**src/rtl/tri_span_writer_pkg.sv**
```systemverilog
// Shared definitions for the triangle span writer: field widths, FSM states and
// the layout of a packed span word {y, x_start, x_end, colour}.
package tri_span_writer_pkg;

    localparam int unsigned X_W         = 8;
    localparam int unsigned Y_W         = 8;
    localparam int unsigned COLOR_W_DEF = 8;

    typedef enum logic [1:0] {
        IDLE = 2'd0,
        FILL = 2'd1,
        DONE = 2'd2
    } state_t;

    // Offsets measured from the top of the colour field, which sits at bit 0.
    localparam int unsigned XE_OFS     = 0;
    localparam int unsigned XS_OFS     = X_W;
    localparam int unsigned Y_OFS      = 2 * X_W;
    localparam int unsigned SPAN_HDR_W = Y_W + 2 * X_W;

endpackage

```
**src/rtl/tri_span_writer_if.sv**
```systemverilog
// Span input handshake, pixel write port and status outputs of the span writer.
interface tri_span_writer_if
    import tri_span_writer_pkg::*;
#(
    parameter int unsigned COLOR_W = COLOR_W_DEF
);
    logic               span_valid_i;
    logic               span_ready_o;
    logic [Y_W-1:0]     span_y_i;
    logic [X_W-1:0]     span_x_start_i;
    logic [X_W-1:0]     span_x_end_i;
    logic [COLOR_W-1:0] span_color_i;

    logic               pix_we_o;
    logic               pix_ready_i;
    logic [X_W-1:0]     pix_x_o;
    logic [Y_W-1:0]     pix_y_o;
    logic [COLOR_W-1:0] pix_color_o;

    logic               busy_o;
    logic               span_done_o;
    logic [15:0]        pix_count_o;

    modport master (
        output span_valid_i, span_y_i, span_x_start_i, span_x_end_i, span_color_i,
        output pix_ready_i,
        input  span_ready_o, pix_we_o, pix_x_o, pix_y_o, pix_color_o,
        input  busy_o, span_done_o, pix_count_o
    );

    modport slave (
        input  span_valid_i, span_y_i, span_x_start_i, span_x_end_i, span_color_i,
        input  pix_ready_i,
        output span_ready_o, pix_we_o, pix_x_o, pix_y_o, pix_color_o,
        output busy_o, span_done_o, pix_count_o
    );

endinterface

```
**src/rtl/tri_span_writer_span_fifo2.sv**
```systemverilog
// Two-entry FIFO of packed span words; pushes while full and pops while empty are ignored.
module span_fifo2 #(
    parameter int unsigned W = 32
) (
    input  logic         clk,
    input  logic         rst,
    input  logic         push,
    input  logic         pop,
    input  logic [W-1:0] din,
    output logic [W-1:0] dout,
    output logic         full,
    output logic         empty
);

    logic [W-1:0] mem [2];
    logic         wr_ptr;
    logic         rd_ptr;
    logic [1:0]   count;
    logic         do_push;
    logic         do_pop;

    assign full    = (count == 2'd2);
    assign empty   = (count == 2'd0);
    assign do_push = push && !full;
    assign do_pop  = pop && !empty;
    assign dout    = mem[rd_ptr];

    always_ff @(posedge clk or posedge rst) begin
        if (rst) begin
            mem[0] <= '0;
            mem[1] <= '0;
            wr_ptr <= 1'b0;
            rd_ptr <= 1'b0;
            count  <= '0;
        end else begin
            if (do_push) begin
                mem[wr_ptr] <= din;
                wr_ptr      <= ~wr_ptr;
            end
            if (do_pop) begin
                rd_ptr <= ~rd_ptr;
            end
            count <= count + 2'(do_push) - 2'(do_pop);
        end
    end

endmodule

```
**src/rtl/tri_span_writer.sv**
```systemverilog
// Span writer: buffers up to two spans, clips them to HRES and emits one pixel
// write per cycle, with a per-span completion pulse and a running pixel count.
module tri_span_writer
    import tri_span_writer_pkg::*;
#(
    parameter int unsigned HRES    = 160,
    parameter int unsigned COLOR_W = COLOR_W_DEF
) (
    input logic              wb_clk_i,
    input logic              wb_rst_i,
    tri_span_writer_if.slave bus
);

    localparam int unsigned  SPAN_W = SPAN_HDR_W + COLOR_W;
    localparam logic [X_W:0] HRES_C = (X_W + 1)'(HRES);

    logic [SPAN_W-1:0]  head;
    logic               full;
    logic               empty;
    logic               push;
    logic               pop;
    logic [X_W-1:0]     head_xs;
    logic [X_W-1:0]     head_xe;
    logic [X_W:0]       head_end;

    state_t             state;
    logic [X_W:0]       cur_x;
    logic [X_W:0]       end_c;
    logic [Y_W-1:0]     y_r;
    logic [COLOR_W-1:0] color_r;
    logic               pix_we_r;
    logic               done_r;
    logic [15:0]        pix_cnt;

    assign push     = bus.span_valid_i && bus.span_ready_o;
    assign pop      = !empty && (state != FILL);
    assign head_xs  = head[COLOR_W + XS_OFS +: X_W];
    assign head_xe  = head[COLOR_W + XE_OFS +: X_W];
    assign head_end = ({1'b0, head_xe} > HRES_C) ? HRES_C : {1'b0, head_xe};

    span_fifo2 #(.W(SPAN_W)) u_fifo (
        .clk   (wb_clk_i),
        .rst   (wb_rst_i),
        .push  (push),
        .pop   (pop),
        .din   ({bus.span_y_i, bus.span_x_start_i, bus.span_x_end_i, bus.span_color_i}),
        .dout  (head),
        .full  (full),
        .empty (empty)
    );

    // IDLE and DONE share the pop path so spans stream back-to-back through DONE.
    always_ff @(posedge wb_clk_i or posedge wb_rst_i) begin
        if (wb_rst_i) begin
            state    <= IDLE;
            cur_x    <= '0;
            end_c    <= '0;
            y_r      <= '0;
            color_r  <= '0;
            pix_we_r <= 1'b0;
            done_r   <= 1'b0;
            pix_cnt  <= '0;
        end else begin
            done_r <= 1'b0;
            case (state)
                IDLE, DONE: begin
                    if (!empty) begin
                        cur_x   <= {1'b0, head_xs};
                        end_c   <= head_end;
                        y_r     <= head[COLOR_W + Y_OFS +: Y_W];
                        color_r <= head[COLOR_W-1:0];
                        if ({1'b0, head_xs} < head_end) begin
                            state    <= FILL;
                            pix_we_r <= 1'b1;
                        end else begin
                            state  <= DONE;
                            done_r <= 1'b1;
                        end
                    end else begin
                        state <= IDLE;
                    end
                end
                FILL: begin
                    if (bus.pix_ready_i) begin
                        pix_cnt <= pix_cnt + 16'd1;
                        if (cur_x + 1'b1 == end_c) begin
                            state    <= DONE;
                            pix_we_r <= 1'b0;
                            done_r   <= 1'b1;
                        end else begin
                            cur_x <= cur_x + 1'b1;
                        end
                    end
                end
                default: begin
                    state    <= IDLE;
                    pix_we_r <= 1'b0;
                end
            endcase
        end
    end

    assign bus.span_ready_o = !full && !wb_rst_i;
    assign bus.pix_we_o     = pix_we_r;
    assign bus.pix_x_o      = cur_x[X_W-1:0];
    assign bus.pix_y_o      = y_r;
    assign bus.pix_color_o  = color_r;
    assign bus.busy_o       = !empty || (state != IDLE);
    assign bus.span_done_o  = done_r;
    assign bus.pix_count_o  = pix_cnt;

endmodule

```
**src/flat_wrapper.sv**
```systemverilog
// flat-port wrapper written by rule: the top's interface ports become plain ports
module tri_span_writer_flat import tri_span_writer_pkg::*;
#(
    parameter int unsigned HRES    = 160,
    parameter int unsigned COLOR_W = COLOR_W_DEF
)
  (wb_clk_i, wb_rst_i, bus_span_valid_i, bus_span_y_i, bus_span_x_start_i, bus_span_x_end_i, bus_span_color_i, bus_pix_ready_i, bus_span_ready_o, bus_pix_we_o, bus_pix_x_o, bus_pix_y_o, bus_pix_color_o, bus_busy_o, bus_span_done_o, bus_pix_count_o);
  tri_span_writer_if #(.COLOR_W(COLOR_W)) bus_i ();
  input logic wb_clk_i;
  input logic wb_rst_i;
  input wire logic [$bits(bus_i.span_valid_i)-1:0] bus_span_valid_i;
  input wire logic [$bits(bus_i.span_y_i)-1:0] bus_span_y_i;
  input wire logic [$bits(bus_i.span_x_start_i)-1:0] bus_span_x_start_i;
  input wire logic [$bits(bus_i.span_x_end_i)-1:0] bus_span_x_end_i;
  input wire logic [$bits(bus_i.span_color_i)-1:0] bus_span_color_i;
  input wire logic [$bits(bus_i.pix_ready_i)-1:0] bus_pix_ready_i;
  output wire logic [$bits(bus_i.span_ready_o)-1:0] bus_span_ready_o;
  output wire logic [$bits(bus_i.pix_we_o)-1:0] bus_pix_we_o;
  output wire logic [$bits(bus_i.pix_x_o)-1:0] bus_pix_x_o;
  output wire logic [$bits(bus_i.pix_y_o)-1:0] bus_pix_y_o;
  output wire logic [$bits(bus_i.pix_color_o)-1:0] bus_pix_color_o;
  output wire logic [$bits(bus_i.busy_o)-1:0] bus_busy_o;
  output wire logic [$bits(bus_i.span_done_o)-1:0] bus_span_done_o;
  output wire logic [$bits(bus_i.pix_count_o)-1:0] bus_pix_count_o;
  assign bus_i.span_valid_i = bus_span_valid_i;
  assign bus_i.span_y_i = bus_span_y_i;
  assign bus_i.span_x_start_i = bus_span_x_start_i;
  assign bus_i.span_x_end_i = bus_span_x_end_i;
  assign bus_i.span_color_i = bus_span_color_i;
  assign bus_i.pix_ready_i = bus_pix_ready_i;
  assign bus_span_ready_o = bus_i.span_ready_o;
  assign bus_pix_we_o = bus_i.pix_we_o;
  assign bus_pix_x_o = bus_i.pix_x_o;
  assign bus_pix_y_o = bus_i.pix_y_o;
  assign bus_pix_color_o = bus_i.pix_color_o;
  assign bus_busy_o = bus_i.busy_o;
  assign bus_span_done_o = bus_i.span_done_o;
  assign bus_pix_count_o = bus_i.pix_count_o;
  tri_span_writer #(.HRES(HRES), .COLOR_W(COLOR_W)) u_core (.wb_clk_i(wb_clk_i), .wb_rst_i(wb_rst_i), .bus(bus_i));
endmodule
```
**config.mk**
```make
export PLATFORM = asap7
export DESIGN_NAME = tri_span_writer_flat
export DESIGN_NICKNAME = d
export VERILOG_FILES = /design/src/rtl/tri_span_writer_pkg.sv /design/src/rtl/tri_span_writer_if.sv /design/src/rtl/tri_span_writer_span_fifo2.sv /design/src/rtl/tri_span_writer.sv /design/src/flat_wrapper.sv
export SDC_FILE = /design/constraint.sdc
export NUM_CORES = 1
export LEC_CHECK = 0
export BUFFER_PORTS_ARGS = -buffer_cell BUFx2_ASAP7_75t_R
export CAP_MARGIN = 20
export CORE_MARGIN = 1.5
export CORE_UTILIZATION = 35
export CORNER = BC
export DETAILED_ROUTE_END_ITERATION = 8
export PLACE_DENSITY = 0.56
export SYNTH_ARGS = -nofsm -noshare
export SYNTH_HDL_FRONTEND = slang
export SYNTH_SLANG_ARGS = --single-unit
```
**constraint.sdc**
```tcl
# times in ps, capacitances in fF
create_clock -name wb_clk_i -period 600 [get_ports wb_clk_i]
set_input_delay 60 -clock wb_clk_i [delete_from_list [all_inputs] [get_ports wb_clk_i]]
set_output_delay 60 -clock wb_clk_i [all_outputs]
set_load 2 [all_outputs]
```
==> out/results.txt, run 1 <==
Period minus WS final - 353 ps
Crit Path Category - flop to flop
endpoints failing hold - 0
Hold Crit Class - input port to flop
Final Skew - 3.65 ps
DRT Pass-1 Iters - 4
CP Cell Sequence - INVx1 > AO21x1 > OA22x2 > OA211x2 > OR4x1 > AO21x1 > AO32x1
WL M2 - 853 µm
overall power - 1.90 mW
Worst Setup Start Kind - flop
largest net degree at the start of global routing - 61
most used cell, CP - AO21x1
DRT iter0 DRCs - 124
FF+latch count, synth - 121
register area share after synthesis - 49.1%
CTS clk-pin slew, worst paths - 11 ps
final core utilization - 42.0%
reg2reg end - u_core.state[1]
Final TNS setup - 0 ps
Final Worst Setup Slack - 247 ps
Slowest cell on crit path - DFFASRHQNx1
status - finished, final reports clean
Area after DPL - 105 µm²
site row count - 60
cell family with the largest share of critical-path delay - compound AO/OA/AOI/OAI gates
hold slack - 12.0 ps
root buffer cell - BUFx4
Hold EP - u_core.u_fifo.mem[9]
Slew @ Worst Pin - 222 ps
ant diodes - 0
first-pass GRT wire length - 3.01 mm
design area - 111 µm²
Post-Syn Area - 93.5 µm²
reg2reg start - u_core.u_fifo.rd_ptr
Worst Setup End Kind - flop
Setup WS pre-CTS - 252 ps
die area - 374 µm²
most frequent cells in the layout - DFFASRHQNx1 (121), TIEHIx1 (121), INVx1 (79), BUFx2 (79), OA21x2 (70)
Distinct cells, synth - 39
vias per inst - 6.69
Overflow after GRT - 0
placed cells - 916
post-cts resize count - 0
Post-synth top flop - DFFASRHQNx1
TritonCTS clock tree - done
M4 wire len - 168 µm
Syn Area/Cell - 0.147 µm²
layout overhead on the synthesized area - 18.7%
All-Layer GR Usage - 6.33%
Vert. Die Dim - 19.3 µm
# H-tree levels - 4
Clock Sink Count - 121
CORE AREA - 264 µm²
final setup fails - 0
final RePlAce weighted congestion - 0.542
Max Slew Vio Count - 0
wire per inst - 2.02 µm
Final HPWL DP - 1.35 mm
min-delay src - bus_span_x_end_i[1]
r2r setup slk - 247 ps
cts hold-fix bufs - 0
detailed-route via count - 6341
Clock Latency Late Sink - 62 ps
R2R cell count - 7
slowest stage delay, CP - 112 ps
DR DRC count - 0
Worst Hold Path Cells - 3
Final Non-Filler Cells - 948
Cells after Synth - 636
Max Clk Rate - 2.84 GHz
post-route ant nets - 0
M3 WL - 842 µm
Total Routed Length - 1.91 mm
Num CTS Buffers - 17
vias in the first global route - 5664
Slew HR - 30.6%
IO Pins - 80
CP arrival - 408 ps
layout cell share with drive strength beyond 1 - 32.7%
Setup Fix Bufs, Post-CTS - 0
asr flop ratio synth - 100%
synth warn - 1
CTS Buffer Depth - 2
Final Cycle Share - 58.8%
IO Port Bufs - 79
Crit Path Max Fanout - 30
maxcap violations - 0
worst endpoint required time - 655 ps
Starting Density - 35.4%
chip width - 19.3 µm
power density over cell area - 17100 mW/mm²
unrepaired setup endpoints after global routing - no
Leak - 53.6 nW
WP buf/inv - 1
nets@finish - 851
peak supply drop - 5470 µV
==> cells by family after synthesis <==
kind of cell	after synthesis	synth area share (%)
fa+ha+maj	1	0.140
xor+xnor	24	4.13
buf+inv	125	7.60
flops	121	49.1
simple gates	161	16.2
other cells	1	0.0468
compound gates	203	22.8
==> cell usage after synthesis, types with 2 or more instances <==
cell type / n / area, µm²
OR4x2: 3 / 0.350
AOI21x1: 6 / 0.700
NAND2x1: 67 / 5.86
OA21x2: 70 / 7.14
AO211x2: 3 / 0.700
BUFx6f: 4 / 0.583
OA22x2: 2 / 0.292
NOR2x1: 15 / 1.31
OR4x1: 5 / 0.510
AND5x1: 2 / 0.233
XNOR2x2: 21 / 3.37
BUFx2: 40 / 2.92
DFFASRHQNx1: 121 / 45.9
AND3x1: 9 / 0.787
OR5x1: 5 / 0.583
OAI21x1: 16 / 1.87
AO21x1: 69 / 6.04
NAND3x1: 2 / 0.321
INVx1: 80 / 3.50
OR3x4: 3 / 0.394
XOR2x2: 2 / 0.321
OR3x1: 16 / 1.40
OR2x2: 3 / 0.262
NOR3x1: 2 / 0.321
AND2x2: 22 / 1.92
AO32x1: 8 / 0.933
AO22x1: 8 / 1.05
AND4x1: 4 / 0.408
OA211x2: 18 / 2.10
==> registers in the layout, summed over array words and instances, names as in the netlist <==
signal and count:
u_core.bus.pix_color_o 8, u_core.bus.pix_count_o 16, u_core.bus.pix_we_o 1, u_core.bus.pix_y_o 8
u_core.bus.span_done_o 1, u_core.cur_x 9, u_core.end_c 8, u_core.state 2
u_core.u_fifo.count 2, u_core.u_fifo.mem 64, u_core.u_fifo.rd_ptr 1, u_core.u_fifo.wr_ptr 1
==> tightest hold or removal path, delay by kind of cell <==
family	cells	cell delay, ps
buffers and inverters	1	12
AND/OR/NAND/NOR	1	8
AO/OA/AOI/OAI	1	6
==> how the worst max path moves through the flow <==
stage / endpoint / slack, ps / cells past startpoint / start
CTS: u_core.state[0] / 248 / 7 / u_core.u_fifo.rd_ptr
finish: u_core.state[1] / 247 / 7 / u_core.u_fifo.rd_ptr
floorplan: u_core.bus.pix_color_o[0] / 316 / 1 / wb_rst_i
global placement: u_core.bus.span_done_o / 258 / 7 / u_core.u_fifo.rd_ptr
detailed placement: u_core.state[1] / 252 / 7 / u_core.u_fifo.rd_ptr
global route: u_core.bus.pix_we_o / 238 / 7 / u_core.u_fifo.rd_ptr
==> cell type report <==
class	count	area, µm²
multi-input combinational	389	40.5
inverter	81	3.63
clock inverter	7	0.598
fill	1317	153
timing repair buffer	84	6.55
sequential	121	45.9
tap	120	3.50
clock buffer	25	5.00
tie	121	5.29
==> metal layers <==
layer	track usage [%]	part of all wire, %
M4	2.37	8.8
M3	11.0	44
M2	16.4	45
M7	0	0
M6	0	0
M5	1.63	2.4
==> power breakdown <==
group	switching (mW)	total (mW)	internal, mW	leakage [nW]
Clock	0.134	0.372	0.238	5.17
Sequential	0.131	0.651	0.521	14.5
Combinational	0.413	0.872	0.459	33.9
No activity file was read; power rests on OpenSTA's default activity.
==> run 2: changes to the inputs <==
- ABC_AREA: not set -> 1
- PLACE_DENSITY: 0.56 -> 0.58
- clock period: 600 -> 300 ps (I/O delays scaled with it)
==> out/results.txt, run 2 <==
status - finished with violations
violated checks - negative hold slack
root buffer cell - BUFx4
Cells after Synth - 707
Worst Setup Start Kind - flop
placed cells - 1005
crit path from - u_core.u_fifo.rd_ptr
Max Clk Rate - 3.60 GHz
TritonCTS clock tree - done
peak supply drop - 7930 µV
Synth area leader - DFFASRHQNx1
reg2reg start - u_core.u_fifo.rd_ptr
Post-Syn Area - 98.6 µm²
chip width - 19.8 µm
max reg flops - 64
Final Cycle Share - 92.5%
Crit Path Category - flop to flop
layout cell share with drive strength beyond 1 - 32.2%
register area - 45.9 µm²
IO Port Bufs - 79
DR DRC count - 0
synth warn - 1
CP arrival - 323 ps
CTS Buffer Depth - 2
Reg with most FFs - u_core.u_fifo.mem
M3 WL - 848 µm
Final Skew - 3.86 ps
overall power - 4.09 mW
maxcap violations - 0
footprint of the multi-input gates - 45.1 µm²
Final Non-Filler Cells - 1098
Area after DPL - 112 µm²
ant diodes - 0
Total Routed Length - 1.92 mm
Final HPWL DP - 1.33 mm
Post-synth top flop - DFFASRHQNx1
largest net degree at the start of global routing - 122
Syn Area/Cell - 0.139 µm²
# H-tree levels - 4
nets@finish - 999
register area share after synthesis - 46.5%
FF+latch count, synth - 121
commonest non-fill, non-tap cell in the layout - BUFx2
unrepaired setup endpoints after global routing - no
final core utilization - 44.1%
Final TNS setup - 0 ps
hold slack - -0.127 ps
most used cell, CP - NAND2x1
Post-synth top cells - DFFASRHQNx1 (121), NAND2x1 (113), INVx1 (100)
Clk pwr share - 17.1%
most instantiated library cell after synthesis - DFFASRHQNx1
first-pass GRT wire length - 3.08 mm
Starting Density - 35.8%
Crit Path Max Fanout - 25
Leak - 60.3 nW
die area - 391 µm²
post-cts resize count - 0
DRT iter0 DRCs - 91
Slew @ Worst Pin - 224 ps
DRT Pass-1 Iters - 4
Final Worst Setup Slack - 22.5 ps
detailed-route via count - 6716
site row count - 61
wire per inst - 1.75 µm
most frequent cells in the layout - BUFx2 (140), DFFASRHQNx1 (121), TIEHIx1 (121)
CORE AREA - 276 µm²
Distinct cells, synth - 35
Setup WS pre-CTS - 25.8 ps
endpoints failing hold - 1
Fill cells - 1452
Vert. Die Dim - 19.8 µm
Clock Latency Late Sink - 61 ps
All-Layer GR Usage - 6.07%
final RePlAce weighted congestion - 0.527
Worst Setup End Kind - flop
layout overhead on the synthesized area - 23.2%
CTS clk-pin slew, worst paths - 12 ps
WL M2 - 888 µm
Max Slew Vio Count - 0
share of the synthesized area in the top cell type - 46.5%
Setup Fix Bufs, Post-CTS - 0
Slowest cell on crit path - DFFASRHQNx1
Internal - 2.43 mW
vias in the first global route - 6199
Reg power frac - 29.5%
vias per inst - 6.12
Clock Sink Count - 121
Period minus WS final - 278 ps
slowest stage delay, CP - 50 ps
CP Cell Sequence - BUFx6f > NAND2x1 > OAI21x1 > AO21x1 > INVx1 > OAI21x1 > AOI21x1 > NOR2x1 > NAND2x1 > NOR2x1 > NAND2x1 > AND2x4 > NAND2x2 > NAND2x1
IO Pins - 80
combinational share of power - 53.4%
final setup fails - 0
worst endpoint required time - 345 ps
Overflow after GRT - 0
switch share - 40.5%
asr flop ratio synth - 100%
M4 wire len - 132 µm
net switching power - 1.65 mW
synth top area cells - DFFASRHQNx1 (47%), NAND2x1 (10%), AO21x1 (6.0%)
Slew HR - 30.0%
power density over cell area - 33600 mW/mm²
design area - 122 µm²
Hold Crit Class - input port to async pin
Num CTS Buffers - 17
post-route ant nets - 0
## run 2: worst paths after layout
check | end | slack [ps] | cells past startpoint
max in group asynchronous | u_core.bus.pix_y_o[7] | 226 | 3
hold / removal | u_core.bus.pix_count_o[14] | -0.1 | 3
setup reg to reg | u_core.bus.pix_we_o | 22 | 14
min in group wb_clk_i | u_core.u_fifo.mem[34] | 3 | 4
setup / recovery | u_core.bus.pix_we_o | 22 | 14
hold reg to reg | u_core.bus.pix_we_o | 47 | 3
## run 2: cells by family after synthesis
kind of cell | synth area share, %
AOI/OAI and AO/OA | 17.9
xor gates and xnor gates | 4.78
other | 0.0444
DFF | 46.5
and+or+nand+nor | 22.9
buffers and inverters | 7.81
## run 2: worst max-delay path, delay by kind of cell, from the launching register on
family / cells / cell delay [ps]
AOI/OAI and AO/OA: 4 / 68
DFF: 1 / 50
buffers and inverters: 2 / 36
and+or+nand+nor: 8 / 102
## run 2: layer usage
metal,up-vias,track usage [%],part of all wire (%)
M4,51,1.72,6.9
M7,-,0,0
M6,0,0,0
M3,276,11.1,44
M5,0,1.70,2.8
M2,3781,15.4,46
M1,2608,-,-
## run 2: repair_timing
item	4_1_cts	5_1_grt
setup endpoints to repair	0	0
hold buffers	60	1
endpoints found under the hold margin	66	1
## run 2: power groups by stage
stage          Combinational [mW]  Sequential (mW)  Clock, mW
3_5_place_dp                 2.18             1.22          0
4_1_cts                      2.21             1.21      0.708
5_1_grt                      2.31             1.22      0.727
3_3_place_gp                 2.18             1.22          0
6_report                     2.18             1.21      0.697
2_1_floorplan                1.94             1.21          0
## run 2: final cells by class
| cell class | instances | area share, % |
|---|---|---|
| Sequential cell | 121 | 37.7 |
| Tap cell | 122 | 2.93 |
| Clock buffer | 21 | 3.44 |
| Tie cell | 121 | 4.36 |
| Multi-Input combinational cell | 444 | 37.1 |
| Inverter | 103 | 3.78 |
| Clock inverter | 11 | 0.996 |
| Timing Repair Buffer | 155 | 9.67 |
